This design was run with modified .lib files in place of the original ASAP7 PDK's. Gate delays, capacitances and power were changed (see the excerpt below), so these are not the results of the original ASAP7. The PDK's .lef, .gds and wire RC files are unchanged.

===== src/rtl/pdm_decimator.sv =====
// PDM microphone front end: bit-clock generator plus a 3rd-order CIC decimator to 16-bit PCM.
// Defining PDM_DC_BLOCK_EN adds a DC-blocking stage after saturation (one extra cycle of latency).
module pdm_decimator #(
  parameter int CLK_DIV = 40,
  parameter int DECIM   = 64
) (
  input  logic               clk,
  input  logic               rst,
  input  logic               enable,
  input  logic               mic_data,
  output logic               mic_clk,
  output logic signed [15:0] sample_out,
  output logic               sample_valid
);
  localparam int DIV_W = $clog2(CLK_DIV);
  localparam int CNT_W = $clog2(DECIM);
  localparam int W     = 2 + 3 * CNT_W;
  localparam int SW    = (W > 17) ? W : 17;
  localparam int SHR   = (W > 17) ? W - 17 : 0;
  localparam int SHL   = (W > 17) ? 0 : 17 - W;

  typedef logic signed [W-1:0]  acc_t;
  typedef logic signed [SW-1:0] scl_t;

  localparam scl_t SAT_MAX = scl_t'(32767);
  localparam scl_t SAT_MIN = scl_t'(-32768);

  logic [DIV_W-1:0]   div_cnt_q, div_cnt_d;
  logic               mic_clk_q, mic_clk_d;
  logic [CNT_W-1:0]   bit_cnt_q, bit_cnt_d;
  acc_t               int1_q, int1_d, int2_q, int2_d, int3_q, int3_d;
  acc_t               lat_q, lat_d, lat_prev_q, lat_prev_d;
  acc_t               c1_q, c1_d, c1_prev_q, c1_prev_d;
  acc_t               c2_q, c2_d, c2_prev_q, c2_prev_d;
  logic [2:0]         pipe_q, pipe_d;
  logic [1:0]         settle_q, settle_d;
  logic signed [15:0] sample_q, sample_d;
  logic               valid_q, valid_d;

  logic               capture, emit;
  acc_t               in_bit, c3;
  scl_t               scaled;
  logic signed [15:0] sat;

`ifdef PDM_DC_BLOCK_EN
  logic signed [15:0] dc_x_q, dc_x_d;
  logic               dc_vld_q, dc_vld_d;
  logic signed [17:0] dc_xp_q, dc_xp_d, dc_yp_q, dc_yp_d;
  logic signed [19:0] dc_sum;
`endif

  always_comb begin
    // NOTE: every _d starts as its _q (or 0 for strobes) so no path leaves a signal unassigned and infers a latch.
    div_cnt_d  = div_cnt_q;
    mic_clk_d  = mic_clk_q;
    bit_cnt_d  = bit_cnt_q;
    int1_d     = int1_q;
    int2_d     = int2_q;
    int3_d     = int3_q;
    lat_d      = lat_q;
    lat_prev_d = lat_prev_q;
    c1_d       = c1_q;
    c1_prev_d  = c1_prev_q;
    c2_d       = c2_q;
    c2_prev_d  = c2_prev_q;
    settle_d   = settle_q;
    sample_d   = sample_q;
    valid_d    = 1'b0;
    emit       = 1'b0;

    capture   = (div_cnt_q == DIV_W'(CLK_DIV - 1));
    in_bit    = mic_data ? acc_t'(1) : '1;
    div_cnt_d = capture ? '0 : div_cnt_q + DIV_W'(1);
    mic_clk_d = (div_cnt_d >= DIV_W'(CLK_DIV / 2));
    pipe_d    = {pipe_q[1:0], 1'b0};

    if (capture) begin
      int1_d    = int1_q + in_bit;
      int2_d    = int2_q + int1_d;
      int3_d    = int3_q + int2_d;
      bit_cnt_d = bit_cnt_q + CNT_W'(1);
      if (bit_cnt_q == '1) begin
        lat_d     = int3_d;
        pipe_d[0] = 1'b1;
      end
    end

    // Comb chain at the decimated rate: one stage per cycle behind the latched integrator.
    if (pipe_q[0]) begin
      c1_d       = lat_q - lat_prev_q;
      lat_prev_d = lat_q;
    end
    if (pipe_q[1]) begin
      c2_d      = c1_q - c1_prev_q;
      c1_prev_d = c1_q;
    end

    c3     = c2_q - c2_prev_q;
    scaled = (scl_t'(c3) <<< SHL) >>> SHR;
    if (scaled > SAT_MAX)      sat = 16'sh7fff;
    else if (scaled < SAT_MIN) sat = 16'sh8000;
    else                       sat = $signed(scaled[15:0]);

    // The first three decimated samples still carry the filter's start-up transient.
    if (pipe_q[2]) begin
      c2_prev_d = c2_q;
      if (settle_q == 2'd3) emit = 1'b1;
      else                  settle_d = settle_q + 2'd1;
    end

`ifdef PDM_DC_BLOCK_EN
    dc_x_d   = dc_x_q;
    dc_xp_d  = dc_xp_q;
    dc_yp_d  = dc_yp_q;
    dc_vld_d = emit;
    dc_sum   = '0;
    if (emit) dc_x_d = sat;
    if (dc_vld_q) begin
      dc_sum  = 20'(dc_x_q) - 20'(dc_xp_q) + 20'(dc_yp_q) - 20'(dc_yp_q >>> 8);
      dc_xp_d = 18'(dc_x_q);
      if (dc_sum > 20'sd131071)       dc_yp_d = 18'sh1ffff;
      else if (dc_sum < -20'sd131072) dc_yp_d = 18'sh20000;
      else                            dc_yp_d = dc_sum[17:0];
      if (dc_sum > 20'sd32767)        sample_d = 16'sh7fff;
      else if (dc_sum < -20'sd32768)  sample_d = 16'sh8000;
      else                            sample_d = dc_sum[15:0];
      valid_d = 1'b1;
    end
`else
    if (emit) begin
      sample_d = sat;
      valid_d  = 1'b1;
    end
`endif

    // Disabling drops any partial frame and any sample in flight; only the last output is kept.
    if (!enable) begin
      div_cnt_d  = '0;
      mic_clk_d  = 1'b0;
      bit_cnt_d  = '0;
      int1_d     = '0;
      int2_d     = '0;
      int3_d     = '0;
      lat_d      = '0;
      lat_prev_d = '0;
      c1_d       = '0;
      c1_prev_d  = '0;
      c2_d       = '0;
      c2_prev_d  = '0;
      pipe_d     = '0;
      settle_d   = '0;
      sample_d   = sample_q;
      valid_d    = 1'b0;
`ifdef PDM_DC_BLOCK_EN
      dc_x_d     = '0;
      dc_xp_d    = '0;
      dc_yp_d    = '0;
      dc_vld_d   = 1'b0;
`endif
    end
  end

  // NOTE: state is updated only with non-blocking assignments so all flops see pre-edge values.
  always_ff @(posedge clk) begin
    // NOTE: reset clears the whole datapath, filter state included, so no pre-reset data reaches the output.
    if (rst) begin
      div_cnt_q  <= '0;
      mic_clk_q  <= 1'b0;
      bit_cnt_q  <= '0;
      int1_q     <= '0;
      int2_q     <= '0;
      int3_q     <= '0;
      lat_q      <= '0;
      lat_prev_q <= '0;
      c1_q       <= '0;
      c1_prev_q  <= '0;
      c2_q       <= '0;
      c2_prev_q  <= '0;
      pipe_q     <= '0;
      settle_q   <= '0;
      sample_q   <= '0;
      valid_q    <= 1'b0;
`ifdef PDM_DC_BLOCK_EN
      dc_x_q     <= '0;
      dc_xp_q    <= '0;
      dc_yp_q    <= '0;
      dc_vld_q   <= 1'b0;
`endif
    end else begin
      div_cnt_q  <= div_cnt_d;
      mic_clk_q  <= mic_clk_d;
      bit_cnt_q  <= bit_cnt_d;
      int1_q     <= int1_d;
      int2_q     <= int2_d;
      int3_q     <= int3_d;
      lat_q      <= lat_d;
      lat_prev_q <= lat_prev_d;
      c1_q       <= c1_d;
      c1_prev_q  <= c1_prev_d;
      c2_q       <= c2_d;
      c2_prev_q  <= c2_prev_d;
      pipe_q     <= pipe_d;
      settle_q   <= settle_d;
      sample_q   <= sample_d;
      valid_q    <= valid_d;
`ifdef PDM_DC_BLOCK_EN
      dc_x_q     <= dc_x_d;
      dc_xp_q    <= dc_xp_d;
      dc_yp_q    <= dc_yp_d;
      dc_vld_q   <= dc_vld_d;
`endif
    end
  end

  assign mic_clk      = mic_clk_q;
  assign sample_out   = sample_q;
  assign sample_valid = valid_q;
endmodule

===== config.mk =====
export PLATFORM = asap7
export DESIGN_NAME = pdm_decimator
export DESIGN_NICKNAME = d
export VERILOG_FILES = /design/src/rtl/pdm_decimator.sv
export SDC_FILE = /design/constraint.sdc
export NUM_CORES = 1
export LEC_CHECK = 0
export BUFFER_PORTS_ARGS = -buffer_cell BUFx2_ASAP7_75t_R
export CAP_MARGIN = 25
export CORE_UTILIZATION = 45
export CORNER = TC
export DETAILED_ROUTE_END_ITERATION = 16
export PLACE_DENSITY = 0.67
export SLEW_MARGIN = 40
export SYNTH_ARGS = -nofsm -noshare
export SYNTH_HDL_FRONTEND = slang
export SYNTH_SLANG_ARGS = --single-unit
export TC_NLDM_LIB_FILES = /design/modified/asap7sc7p5t_AO_RVT_TT_nldm_211120.lib /design/modified/asap7sc7p5t_INVBUF_RVT_TT_nldm_220122.lib /design/modified/asap7sc7p5t_OA_RVT_TT_nldm_211120.lib /design/modified/asap7sc7p5t_SIMPLE_RVT_TT_nldm_211120.lib /design/modified/asap7sc7p5t_SEQ_RVT_TT_nldm_220123.lib

===== constraint.sdc =====
# times in ps, capacitances in fF
create_clock -name clk -period 830 [get_ports clk]
set_input_delay 124.5 -clock clk [delete_from_list [all_inputs] [get_ports clk]]
set_output_delay 124.5 -clock clk [all_outputs]
set_load 2 [all_outputs]

===== asap7_excerpts/config.mk =====
# Some lines of asap7/config.mk
# The design's config.mk overrides what is set with ?=.
export DONT_USE_CELLS          = *x1p*_ASAP7* *xp*_ASAP7*
export DONT_USE_CELLS          += SDF* ICG*
export MIN_ROUTING_LAYER       ?= M2
export MIN_CLK_ROUTING_LAYER   ?= M4
export MAX_ROUTING_LAYER       ?= M7

===== asap7_excerpts/tech.lef =====
# Some lines of asap7/lef/asap7_tech_1x_201209.lef
LAYER M1
  TYPE ROUTING ;
  DIRECTION VERTICAL ;
  PITCH 0.036 ;
  WIDTH 0.018 ;
END M1
LAYER M2
  TYPE ROUTING ;
  DIRECTION HORIZONTAL ;
  WIDTH 0.018 ;
  PITCH 0.045 0.036 ;
END M2
LAYER M3
  TYPE ROUTING ;
  DIRECTION VERTICAL ;
  PITCH 0.036 ;
  WIDTH 0.018 ;
END M3
LAYER M4
  TYPE ROUTING ;
  DIRECTION HORIZONTAL ;
  PITCH 0.048 ;
  WIDTH 0.024 ;
END M4
LAYER M5
  TYPE ROUTING ;
  DIRECTION VERTICAL ;
  PITCH 0.048 ;
  WIDTH 0.024 ;
END M5
LAYER M6
  TYPE ROUTING ;
  DIRECTION HORIZONTAL ;
  PITCH 0.064 ;
  WIDTH 0.032 ;
END M6
LAYER M7
  TYPE ROUTING ;
  DIRECTION VERTICAL ;
  PITCH 0.064 ;
  WIDTH 0.032 ;
  TYPE ROUTING ;
  DIRECTION VERTICAL ;
END M7
# Some lines of asap7/lef/asap7sc7p5t_28_R_1x_220121a.lef
SITE asap7sc7p5t
  CLASS CORE ;
  SIZE 0.054 BY 0.270 ;
END asap7sc7p5t

===== asap7_excerpts/setRC.tcl =====
# Some lines of asap7/setRC.tcl
# kohm/um and fF/um, for estimates until the routed wires are extracted.
set_layer_rc -layer M2 -resistance 4.62311E-02 -capacitance 1.84542E-01
set_layer_rc -layer M3 -resistance 3.63251E-02 -capacitance 1.53955E-01
set_layer_rc -layer M4 -resistance 2.03083E-02 -capacitance 1.89434E-01
set_layer_rc -layer M5 -resistance 1.93005E-02 -capacitance 1.71593E-01
set_layer_rc -layer M6 -resistance 1.18619E-02 -capacitance 1.76146E-01
set_layer_rc -layer M7 -resistance 1.25311E-02 -capacitance 1.47030E-01
set_wire_rc -signal -resistance 3.23151E-02 -capacitance 1.73323E-01
set_wire_rc -clock -resistance 5.13971E-02 -capacitance 1.44549E-01

===== asap7_excerpts/modified/cells.lib =====
/* modified .lib: these are not the original PDK's values */
/* An excerpt, not the whole library; the values are the modified ones that the flow read. It holds,
   for a selection of cell families, the type with the most total area after synthesis. Some cells
   of the worst setup path after layout are included. Some of that path's arcs have their delay
   table, with only the index points near the path's slews and loads. Where several tables fit an
   arc's edges, the slowest sets its delay; tables that set no delay on this path are left out.
   Further tables are examples, with their first few index points only. All files have the units and
   conditions of the first. Everything else is left out. */
/* /design/modified/asap7sc7p5t_AO_RVT_TT_nldm_211120.lib (modified) */
library (asap7sc7p5t_AO_RVT_TT_nldm_211120) {
  delay_model : table_lookup;
  capacitive_load_unit (1,ff);
  leakage_power_unit : "1pW";
  time_unit : "1ps";
  voltage_unit : "1V";
  nom_voltage : 0.7;
  lu_table_template (delay_template_7x7_x1) {
    variable_1 : input_net_transition;
    variable_2 : total_output_net_capacitance;
  }
  cell (AO211x2_ASAP7_75t_R) {
    area : 0.23328;
    pin (Y) {
      direction : output;
      function : "(A1 * A2) + (B) + (C)";
      timing () {
        related_pin : "A1";
        timing_sense : positive_unate;
        timing_type : combinational;
        cell_rise (delay_template_7x7_x1) {
          index_1 ("10, 20");
          index_2 ("1.44, 2.88");
          values ( \
            "20.2437, 23.032", \
            "22.4093, 25.1814" \
          );
        }
      }
    }
    pin (A1) {
      direction : input;
      capacitance : 0.986071;
      rise_capacitance : 0.9698;
      fall_capacitance : 0.986071;
    }
    pin (A2) {
      direction : input;
      capacitance : 0.929105;
      rise_capacitance : 0.920824;
      fall_capacitance : 0.929105;
    }
    pin (B) {
      direction : input;
      capacitance : 0.893946;
      rise_capacitance : 0.879015;
      fall_capacitance : 0.893946;
    }
    pin (C) {
      direction : input;
      capacitance : 0.937257;
      rise_capacitance : 0.937257;
      fall_capacitance : 0.93527;
    }
  }
  cell (AO21x1_ASAP7_75t_R) {
    area : 0.08748;
    leakage_power () {
      value : 72.7998;
    }
    pin (Y) {
      direction : output;
      function : "(A1 * A2) + (B)";
    }
    pin (A1) {
      direction : input;
      capacitance : 0.606067;
      rise_capacitance : 0.606067;
      fall_capacitance : 0.596752;
    }
    pin (A2) {
      direction : input;
      capacitance : 0.621322;
      rise_capacitance : 0.621322;
      fall_capacitance : 0.620875;
    }
    pin (B) {
      direction : input;
      capacitance : 0.622103;
      rise_capacitance : 0.615316;
      fall_capacitance : 0.622103;
    }
  }
}
/* /design/modified/asap7sc7p5t_INVBUF_RVT_TT_nldm_220122.lib (modified) */
library (asap7sc7p5t_INVBUF_RVT_TT_nldm_211120) {
  lu_table_template (delay_template_7x7_x1) {
    variable_1 : input_net_transition;
    variable_2 : total_output_net_capacitance;
  }
  cell (BUFx2_ASAP7_75t_R) {
    area : 0.0729;
    leakage_power () {
      value : 130.969;
    }
    pin (Y) {
      direction : output;
      function : "A";
      timing () {
        related_pin : "A";
        timing_sense : positive_unate;
        timing_type : combinational;
        cell_rise (delay_template_7x7_x1) {
          index_1 ("5, 10, 20");
          index_2 ("23.04, 46.08");
          values ( \
            "37.8032, 66.0771", \
            "38.8853, 67.1627", \
            "40.8685, 69.1461" \
          );
        }
      }
    }
    pin (A) {
      direction : input;
      capacitance : 0.45948;
      rise_capacitance : 0.45948;
      fall_capacitance : 0.459438;
    }
  }
  cell (INVx1_ASAP7_75t_R) {
    area : 0.04374;
    leakage_power () {
      value : 27.1142;
    }
    pin (Y) {
      direction : output;
      function : "!A";
      timing () {
        related_pin : "A";
        timing_sense : negative_unate;
        timing_type : combinational;
        cell_fall (delay_template_7x7_x1) {
          index_1 ("5, 10, 20, 40");
          index_2 ("1.44, 2.88, 5.76");
          values ( \
            "4.95377, 7.71608, 13.23", \
            "5.99416, 8.75371, 14.248", \
            "7.89084, 10.857, 16.3412", \
            "10.5153, 14.5041, 20.6789" \
          );
        }
      }
    }
    pin (A) {
      direction : input;
      capacitance : 0.743914;
      rise_capacitance : 0.743914;
      fall_capacitance : 0.743576;
    }
  }
}
/* /design/modified/asap7sc7p5t_OA_RVT_TT_nldm_211120.lib (modified) */
library (asap7sc7p5t_OA_RVT_TT_nldm_211120) {
  lu_table_template (delay_template_7x7_x1) {
    variable_1 : input_net_transition;
    variable_2 : total_output_net_capacitance;
  }
  power_lut_template (power_template_7x7_x1) {
    variable_1 : input_transition_time;
    variable_2 : total_output_net_capacitance;
  }
  cell (OA211x2_ASAP7_75t_R) {
    area : 0.11664;
    leakage_power () {
      value : 83.9764;
    }
    pin (Y) {
      direction : output;
      function : "(A1 * B * C) + (A2 * B * C)";
      internal_power () {
        related_pin : "C";
        when : "(!A1 * A2 * B)";
        rise_power (power_template_7x7_x1) {
          index_1 ("5, 10, 20");
          index_2 ("1.44, 2.88");
          values ( \
            "0.29922, 0.309048", \
            "0.296086, 0.306136", \
            "0.293854, 0.303133" \
          );
        }
      }
    }
    pin (A1) {
      direction : input;
      capacitance : 0.507616;
      rise_capacitance : 0.502448;
      fall_capacitance : 0.507616;
    }
    pin (A2) {
      direction : input;
      capacitance : 0.537584;
      rise_capacitance : 0.537317;
      fall_capacitance : 0.537584;
    }
    pin (B) {
      direction : input;
      capacitance : 0.409564;
      rise_capacitance : 0.409564;
      fall_capacitance : 0.403051;
    }
    pin (C) {
      direction : input;
      capacitance : 0.420632;
      rise_capacitance : 0.420632;
      fall_capacitance : 0.41169;
    }
  }
  cell (OA31x2_ASAP7_75t_R) {
    area : 0.2187;
    pin (Y) {
      direction : output;
      function : "(A1 * B1) + (A2 * B1) + (A3 * B1)";
      timing () {
        related_pin : "A3";
        timing_sense : positive_unate;
        timing_type : combinational;
        cell_fall (delay_template_7x7_x1) {
          index_1 ("10, 20");
          index_2 ("2.88, 5.76");
          values ( \
            "27.3346, 32.9195", \
            "30.0501, 35.6385" \
          );
        }
      }
    }
    pin (A1) {
      direction : input;
      capacitance : 0.917026;
      rise_capacitance : 0.900186;
      fall_capacitance : 0.917026;
    }
    pin (A2) {
      direction : input;
      capacitance : 0.92177;
      rise_capacitance : 0.906616;
      fall_capacitance : 0.92177;
    }
    pin (A3) {
      direction : input;
      capacitance : 1.10619;
      rise_capacitance : 1.10619;
      fall_capacitance : 1.10466;
    }
    pin (B1) {
      direction : input;
      capacitance : 0.521872;
      rise_capacitance : 0.521872;
      fall_capacitance : 0.513811;
    }
  }
}
/* /design/modified/asap7sc7p5t_SIMPLE_RVT_TT_nldm_211120.lib (modified) */
library (asap7sc7p5t_SIMPLE_RVT_TT_nldm_211120) {
  lu_table_template (delay_template_7x7_x1) {
    variable_1 : input_net_transition;
    variable_2 : total_output_net_capacitance;
  }
  power_lut_template (power_template_7x7_x1) {
    variable_1 : input_transition_time;
    variable_2 : total_output_net_capacitance;
  }
  cell (AND2x2_ASAP7_75t_R) {
    area : 0.08748;
    leakage_power () {
      value : 77.8887;
    }
    pin (Y) {
      direction : output;
      function : "(A * B)";
      timing () {
        related_pin : "A";
        timing_sense : positive_unate;
        timing_type : combinational;
        cell_rise (delay_template_7x7_x1) {
          index_1 ("5, 10");
          index_2 ("1.44, 2.88, 5.76");
          values ( \
            "9.8108, 11.6199, 14.763", \
            "10.4223, 12.226, 15.3812" \
          );
        }
      }
    }
    pin (A) {
      direction : input;
      capacitance : 0.608991;
      rise_capacitance : 0.608991;
      fall_capacitance : 0.59233;
    }
    pin (B) {
      direction : input;
      capacitance : 0.663166;
      rise_capacitance : 0.662791;
      fall_capacitance : 0.663166;
    }
  }
  cell (FAx1_ASAP7_75t_R) {
    area : 0.20412;
    pin (CON) {
      direction : output;
      function : "(!A * !B) + (!A * !CI) + (!B * !CI)";
      timing () {
        related_pin : "A";
        timing_sense : negative_unate;
        timing_type : combinational;
        when : "(!B * CI)";
        cell_fall (delay_template_7x7_x1) {
          index_1 ("80, 160");
          index_2 ("2.88, 5.76, 11.52");
          values ( \
            "23.1438, 32.4539, 49.7576", \
            "29.4692, 40.5478, 59.5488" \
          );
        }
      }
    }
    pin (SN) {
      direction : output;
      function : "(A * B * !CI) + (A * !B * CI) + (!A * B * CI) + (!A * !B * !CI)";
    }
    pin (A) {
      direction : input;
      capacitance : 1.75388;
      rise_capacitance : 1.75036;
      fall_capacitance : 1.75388;
    }
    pin (B) {
      direction : input;
      capacitance : 1.91684;
      rise_capacitance : 1.91603;
      fall_capacitance : 1.91684;
    }
    pin (CI) {
      direction : input;
      capacitance : 1.43468;
      rise_capacitance : 1.43261;
      fall_capacitance : 1.43468;
    }
  }
  cell (MAJx2_ASAP7_75t_R) {
    area : 0.13122;
    leakage_power () {
      value : 151.414;
    }
    pin (Y) {
      direction : output;
      function : "(A * B) + (A * C) + (B * C)";
    }
    pin (A) {
      direction : input;
      capacitance : 0.573713;
      rise_capacitance : 0.573364;
      fall_capacitance : 0.573713;
    }
    pin (B) {
      direction : input;
      capacitance : 1.0826;
      rise_capacitance : 1.07402;
      fall_capacitance : 1.0826;
    }
    pin (C) {
      direction : input;
      capacitance : 0.92065;
      rise_capacitance : 0.92065;
      fall_capacitance : 0.919851;
    }
  }
  cell (NAND2x1_ASAP7_75t_R) {
    area : 0.08748;
    leakage_power () {
      value : 47.4425;
    }
    pin (Y) {
      direction : output;
      function : "(!A) + (!B)";
      timing () {
        related_pin : "A";
        timing_sense : negative_unate;
        timing_type : combinational;
        cell_rise (delay_template_7x7_x1) {
          index_1 ("5, 10");
          index_2 ("0.72, 1.44");
          values ( \
            "5.91495, 7.60454", \
            "6.89272, 8.63778" \
          );
        }
      }
    }
    pin (A) {
      direction : input;
      capacitance : 1.24763;
      rise_capacitance : 1.24763;
      fall_capacitance : 1.202;
    }
    pin (B) {
      direction : input;
      capacitance : 1.24782;
      rise_capacitance : 1.24594;
      fall_capacitance : 1.24782;
    }
  }
  cell (NOR2x1_ASAP7_75t_R) {
    area : 0.08748;
    leakage_power () {
      value : 44.3139;
    }
    pin (Y) {
      direction : output;
      function : "(!A * !B)";
      timing () {
        related_pin : "A";
        timing_sense : negative_unate;
        timing_type : combinational;
        cell_rise (delay_template_7x7_x1) {
          index_1 ("5, 10");
          index_2 ("0.72, 1.44");
          values ( \
            "6.64724, 8.65669", \
            "7.72415, 9.74946" \
          );
        }
      }
    }
    pin (A) {
      direction : input;
      capacitance : 0.911238;
      rise_capacitance : 0.877006;
      fall_capacitance : 0.911238;
    }
    pin (B) {
      direction : input;
      capacitance : 0.925634;
      rise_capacitance : 0.925634;
      fall_capacitance : 0.923386;
    }
  }
  cell (OR2x2_ASAP7_75t_R) {
    area : 0.08748;
    pin (Y) {
      direction : output;
      function : "(A) + (B)";
      timing () {
        related_pin : "B";
        timing_sense : positive_unate;
        timing_type : combinational;
        cell_rise (delay_template_7x7_x1) {
          index_1 ("10, 20");
          index_2 ("1.44, 2.88, 5.76");
          values ( \
            "16.6447, 19.5828, 24.7503", \
            "19.4925, 22.3532, 27.5062" \
          );
        }
      }
    }
    pin (A) {
      direction : input;
      capacitance : 0.435777;
      rise_capacitance : 0.426094;
      fall_capacitance : 0.435777;
    }
    pin (B) {
      direction : input;
      capacitance : 0.447857;
      rise_capacitance : 0.447857;
      fall_capacitance : 0.446821;
    }
  }
  cell (OR3x1_ASAP7_75t_R) {
    area : 0.08748;
    leakage_power () {
      value : 100.762;
    }
    pin (Y) {
      direction : output;
      function : "(A) + (B) + (C)";
    }
    pin (A) {
      direction : input;
      capacitance : 0.508698;
      rise_capacitance : 0.508698;
      fall_capacitance : 0.506894;
    }
    pin (B) {
      direction : input;
      capacitance : 0.475633;
      rise_capacitance : 0.465899;
      fall_capacitance : 0.475633;
    }
    pin (C) {
      direction : input;
      capacitance : 0.475879;
      rise_capacitance : 0.465237;
      fall_capacitance : 0.475879;
    }
  }
  cell (XNOR2x2_ASAP7_75t_R) {
    area : 0.16038;
    leakage_power () {
      value : 253.095;
    }
    pin (Y) {
      direction : output;
      function : "(A * B) + (!A * !B)";
      timing () {
        related_pin : "B";
        timing_sense : negative_unate;
        timing_type : combinational;
        when : "!A";
        cell_rise (delay_template_7x7_x1) {
          index_1 ("10, 20, 40");
          index_2 ("1.44, 2.88, 5.76");
          values ( \
            "16.9503, 18.8201, 22.2446", \
            "18.6517, 20.5356, 23.9609", \
            "21.4713, 23.3536, 26.7775" \
          );
        }
      }
      internal_power () {
        related_pin : "B";
        when : "!A";
        rise_power (power_template_7x7_x1) {
          index_1 ("5, 10");
          index_2 ("1.44, 2.88, 5.76");
          values ( \
            "0.494588, 0.502504, 0.510283", \
            "0.490589, 0.498177, 0.505672" \
          );
        }
      }
    }
    pin (A) {
      direction : input;
      capacitance : 0.953202;
      rise_capacitance : 0.949025;
      fall_capacitance : 0.953202;
    }
    pin (B) {
      direction : input;
      capacitance : 0.921541;
      rise_capacitance : 0.921541;
      fall_capacitance : 0.819055;
    }
  }
}
/* /design/modified/asap7sc7p5t_SEQ_RVT_TT_nldm_220123.lib (modified) */
library (asap7sc7p5t_SEQ_RVT_TT_nldm_220123) {
  lu_table_template (delay_template_7x7) {
    variable_1 : input_net_transition;
    variable_2 : total_output_net_capacitance;
  }
  power_lut_template (passive_power_template_7x1) {
    variable_1 : input_transition_time;
  }
  cell (DFFHQNx1_ASAP7_75t_R) {
    area : 0.2916;
    leakage_power () {
      value : 202.169;
    }
    pin (QN) {
      direction : output;
      function : "IQN";
      timing () {
        related_pin : "CLK";
        timing_sense : non_unate;
        timing_type : rising_edge;
        cell_rise (delay_template_7x7) {
          index_1 ("5, 10, 20");
          index_2 ("0.72, 1.44, 2.88");
          values ( \
            "40.3216, 44.5123, 51.3376", \
            "41.8057, 46.0011, 52.8279", \
            "44.6079, 48.8045, 55.6305" \
          );
        }
      }
    }
    pin (CLK) {
      direction : input;
      capacitance : 0.408273;
      rise_capacitance : 0.408042;
      fall_capacitance : 0.408273;
      internal_power () {
        when : "(!D * !QN)";
        fall_power (passive_power_template_7x1) {
          index_1 ("5, 10, 20");
          values ( \
            "0.84354, 0.838495, 0.829824" \
          );
        }
      }
    }
    pin (D) {
      direction : input;
      capacitance : 0.480587;
      rise_capacitance : 0.480587;
      fall_capacitance : 0.477907;
    }
    ff (IQN,IQNN) {
      clocked_on : "CLK";
      next_state : "!D";
    }
  }
}

(results with the modified .lib)
## The excerpt's cells in the synthesized netlist

Cells by type:

| cell | count | total area (µm²) |
|---|---|---|
| DFFHQNx1 | 215 | 62.694 |
| OA211x2 | 166 | 19.362 |
| XNOR2x2 | 114 | 18.283 |
| NAND2x1 | 183 | 16.009 |
| MAJx2 | 96 | 12.597 |
| INVx1 | 171 | 7.480 |
| BUFx2 | 92 | 6.707 |
| AND2x2 | 67 | 5.861 |
| FAx1 | 27 | 5.511 |
| AO21x1 | 52 | 4.549 |
| OR3x1 | 41 | 3.587 |
| NOR2x1 | 34 | 2.974 |
| OR2x2 | 31 | 2.712 |
| AO211x2 | 7 | 1.633 |
| OA31x2 | 5 | 1.094 |
| other types (34) | 328 | 40.037 |
| all cells | 1629 | 211.089 |

## Worst setup path after layout, arc by arc

With extracted wires. A load is pins plus wire; the timer also models wire resistance, so a delay can differ from the table's value at that load.

- Path type: input-to-reg
- Input arrival: 124.5 ps

Arc by arc:

| cell | timing arc | transitions | wire delay to the input (ps) | input transition (ps) | fanout | load (fF) | arc delay (ps) | output arrival (ps) |
|---|---|---|---|---|---|---|---|---|
| BUFx2 | A->Y | rise->rise | 0.0 | 0.1 | 43 | 38.05 | 45.5 | 170.1 |
| FAx1 | A->CON | rise->fall | 6.7 | 119.9 | 4 | 3.11 | 27.1 | 203.8 |
| FAx1 | CON->SN | fall->rise | 0.0 | 34.1 | 1 | 0.82 | 10.9 | 214.7 |
| INVx1 | A->Y | rise->fall | 0.1 | 26.6 | 2 | 3.29 | 12.8 | 227.5 |
| FAx1 | B->CON | fall->rise | 0.2 | 16.6 | 1 | 0.78 | 12.8 | 240.5 |
| INVx1 | A->Y | rise->fall | 0.0 | 19.2 | 1 | 1.46 | 7.8 | 248.3 |
| FAx1 | CI->CON | fall->rise | 0.1 | 8.6 | 2 | 2.10 | 15.9 | 264.3 |
| INVx1 | A->Y | rise->fall | 0.1 | 29.4 | 3 | 3.10 | 12.9 | 277.3 |
| OR4x1 | B->Y | fall->fall | 0.2 | 16.3 | 1 | 0.50 | 30.1 | 307.7 |
| OA211x2 | B->Y | fall->fall | 0.0 | 11.2 | 1 | 1.25 | 35.2 | 342.9 |
| OA31x2 | A3->Y | fall->fall | 0.1 | 14.1 | 3 | 2.97 | 28.5 | 371.5 |
| OA21x2 | A1->Y | fall->fall | 0.3 | 18.1 | 2 | 2.02 | 27.3 | 399.1 |
| XNOR2x2 | B->Y | fall->rise | 0.2 | 13.0 | 5 | 4.93 | 21.5 | 420.8 |
| OR2x2 | B->Y | rise->rise | 0.4 | 16.4 | 2 | 1.25 | 18.1 | 439.3 |
| OA222x2 | B2->Y | rise->rise | 0.1 | 9.4 | 2 | 1.76 | 34.6 | 474.0 |
| AO211x2 | A1->Y | rise->rise | 0.1 | 16.8 | 2 | 1.80 | 22.4 | 496.4 |
| AOI211x1 | A1->Y | rise->fall | 0.2 | 10.6 | 2 | 2.30 | 17.6 | 514.2 |
| MAJx2 | C->Y | fall->fall | 0.3 | 28.3 | 3 | 2.20 | 18.5 | 533.0 |
| OA221x2 | A1->Y | fall->fall | 0.1 | 7.9 | 3 | 2.18 | 37.1 | 570.2 |
| OR5x1 | D->Y | fall->fall | 0.1 | 15.8 | 1 | 0.59 | 39.3 | 609.6 |
| OA211x2 | B->Y | fall->fall | 0.1 | 13.7 | 1 | 0.61 | 34.3 | 643.9 |

- Arrival: 644.0 ps
- Data required time: 870.2 ps
- Slack: 226.2 ps

(results with the modified .lib)
==> impl_metrics.csv <==
group,metric,value,unit
status,run_status,"completed",
cells_and_area,final_cell_mix,"DFFHQNx1 (214), NAND2x1 (183), INVx1 (170)",
clocking,cts_tree,"built",
pwr,power-per-cell-area,3800,mW/mm2
clocking,clock_latency,47,ps
synthesis,netlist_area,211,um2
sta,skew,4.42,ps
cells_and_area,drive_gt1_frac,0.428,
cells_and_area,n_antenna_cell,0,
floorplanning,core_area,461,um2
synthesis,ys_ff_latch,215,
run,drv.max_cap_violation_count,0,
synthesis,syn_avg_cell_area,0.130,um2
cells_and_area,final_common_cell,"DFFHQNx1",
clocking,root_buffer,"BUFx8",
sta,hold_viol,0,
detailed_routing,avgRoutedWirePerCell,1.93,um
worst_setup_path,path_delay_family,"compound AO/OA/AOI/OAI gates",
global_routing,grt_pass1_vias,12200,
place,gp_congestion,0.555,
clocking,clk_path_buf_depth,3,
place,dp.cells,1707,
synthesis,ys_seq_area_frac,0.297,
global_routing,grt_pass1_wl,5.59,mm
clocking,cts-buffers-inserted,15,
sta,fmax,1660,MHz
clocking,cts_resized,0,
cells_and_area,fin_nets,1597,
detailed_routing,drc,0,
synthesis,synth_fp_nets,1660,
worst_setup_path,cp.arrival,644,ps
worst_setup_path,cp-start-kind,"primary input",
global_routing,grtUsageTotal,0.0714,
worst_setup_path,cp-endpoint,"int3_q[18]",
synthesis,synthCells,1629,
clocking,clk_pin_slew_worst_paths,8,ps
cells_and_area,fin_cells,1731,
worst_setup_path,reg2reg_slack,281,ps
worst_setup_path,crit_path_end_kind,"flop",
worst_setup_path,cpMaxStageDelayCell,"BUFx2",
detailed_routing,ant_nets,0,
min_path,holdCritPathClass,"reg -> reg",
sta,relSlewSlack,0.591,
global_routing,grt_max_degree,67,
worst_setup_path,cp-startpoint,"mic_data",
floorplanning,pin_count,22,
sta,timing.final.crit_share,0.727,
sta,finalSetupViolCount,0,
min_path,min_from,"settle_q[1]",
worst_setup_path,cpPeakStageDelay,46,ps
synthesis,ys_async_sr_fraction,0,
sta,period_needed,604,ps
clocking,htree_num_levels,1,
floorplanning,initial_core_util,0.458,
detailed_routing,route.m4.wl,151,um
pwr,vdd_drop_max,3160,uV
worst_setup_path,cp.required,870,ps
worst_setup_path,r2r-end,"int3_q[18]",
global_routing,grt-ovfl-total,0,
cells_and_area,area_delta_synth_final,1.90,%
worst_setup_path,path_max_fanout,43,
cells_and_area,final_core_util,0.467,
detailed_routing,dr.first_iter.drc_count,411,
detailed_routing,top_layer_used,"M5",
clocking,hold_buffers,0,
place,io_buffers,21,
detailed_routing,wl_m2,1.41,mm
worst_setup_path,path_buf_inv,4,
worst_setup_path,cp_num_cells,20,
floorplanning,chipWidth,23.7,um
worst_setup_path,critPathKind,"in -> reg",
detailed_routing,drtPass1Iterations,4,
pwr,leakage,166,nW
detailed_routing,via_count,13200,
place,dp_hpwl,2.43,mm
floorplanning,rows,79,
worst_setup_path,r2r_start,"int1_q[0]",
detailed_routing,finalWirelength,3.33,mm
worst_setup_path,rr_worst_depth,19,
detailed_routing,wl_m3,1.71,mm
synthesis,ys.flop_type,"DFFHQNx1",
synthesis,synth_cell_types,49,
worst_setup_path,cp_cell_sequence,"BUFx2, FAx1, INVx1, FAx1, INVx1, FAx1, INVx1, OR4x1, OA211x2, OA31x2, OA21x2, XNOR2x2, OR2x2, OA222x2, AO211x2, AOI211x1, MAJx2, OA221x2, OR5x1, OA211x2",
detailed_routing,vias_per_cell,7.60,
floorplanning,dieArea,560,um2
floorplanning,die_h,23.7,um
sta,grt_setup_unrepaired,"false",
synthesis,yosysWarnings,1,
clocking,cts_sinks,215,
sta,slew_violations,0,
sta,finalSetupTns,0,ps
clocking,cts_setup_buffers,0,
sta,worstMarginPinSlew,131,ps
[report_power, final]
| group | total (mW) | leakage, nW | switching, mW | internal, mW |
|---|---|---|---|---|
| Clock | 0.315 | 7.72 | 0.0987 | 0.216 |
| Combinational | 0.0428 | 117 | 0.0226 | 0.0201 |
| Sequential | 0.459 | 41.4 | 0.000209 | 0.458 |
[registers in the layout, indices dropped and copies added (netlist names), 2 cells and up]
name / count
int2_q: 20
c2_prev_q: 20
c2_q: 20
c1_prev_q: 20
sample_out: 16
lat_prev_q: 20
lat_q: 20
bit_cnt_q: 6
pipe_q: 3
settle_q: 2
c1_q: 20
int3_q: 20
int1_q: 20
div_cnt_q: 6
[per-layer routing]
layer / vias to the layer above / GRT usage
M7: - / 0
M5: 0 / 0.0102
M6: 0 / 0
M1: 5378 / -
M4: 41 / 0.0100
M3: 360 / 0.153
M2: 7379 / 0.172
[worst reg2reg max path: cells and delay by family (launching register included)]
kind,cells,stage delay [ps]
flip-flops,1,74
adder cells (fa/ha/maj),4,86
AND/OR/NAND/NOR,3,88
buffers and inverters,3,34
XOR/XNOR,1,22
AO/OA/AOI/OAI,8,238
[through the flow]
step	setup slack, ps	hold slack (ps)	area [um2]	power [mW]
final	226	46.8	215	0.816
after floorplan	189	44.2	211	0.508
after global routing	211	48.4	215	0.831
after global placement	181	45.9	209	0.509
after detailed placement	178	46.4	210	0.510
after CTS	225	47.1	215	0.821
[cell usage after synthesis, types with 34 or more instances]
library cell  count  share of area
MAJx2            96          0.060
OR3x1            41          0.017
AO21x1           52          0.022
AND2x2           67          0.028
NAND2x1         183          0.076
BUFx2            92          0.032
NOR2x1           34          0.014
INVx1           171          0.035
XOR2x2           44          0.033
DFFHQNx1        215           0.30
XNOR2x2         114          0.087
OA21x2           73          0.035
OA211x2         166          0.092
AND3x1           44          0.018
[final cells by class]
type / count / area, um2
inverter: 172 / 7.55
tap: 158 / 4.61
multi-input combinational: 1132 / 132
timing repair buffer: 30 / 2.84
sequential: 215 / 62.7
clock buffer: 22 / 5.23
fill: 2207 / 246
clock inverter: 2 / 0.160
[logic make-up (layout without fill, tap and decap cells)]
logic type | after synthesis | count (layout) | share of synthesized area
AO/OA/AOI/OAI | 393 | 393 | 0.222
buffers and inverters | 282 | 226 | 0.0777
XOR/XNOR | 159 | 159 | 0.121
adder cells (fa/ha/maj) | 123 | 123 | 0.0858
flip-flops | 215 | 215 | 0.297
AND/OR/NAND/NOR | 457 | 457 | 0.197
[how the worst min path moves through the flow]
stage	slack, ps	cells after the start	to
after floorplan	44	1	settle_q[0]
after global placement	46	1	settle_q[0]
after detailed placement	46	1	settle_q[0]
after CTS	47	1	settle_q[0]
after global routing	48	1	settle_q[0]
final	47	1	settle_q[0]
Power figures use the tool's default switching activity.
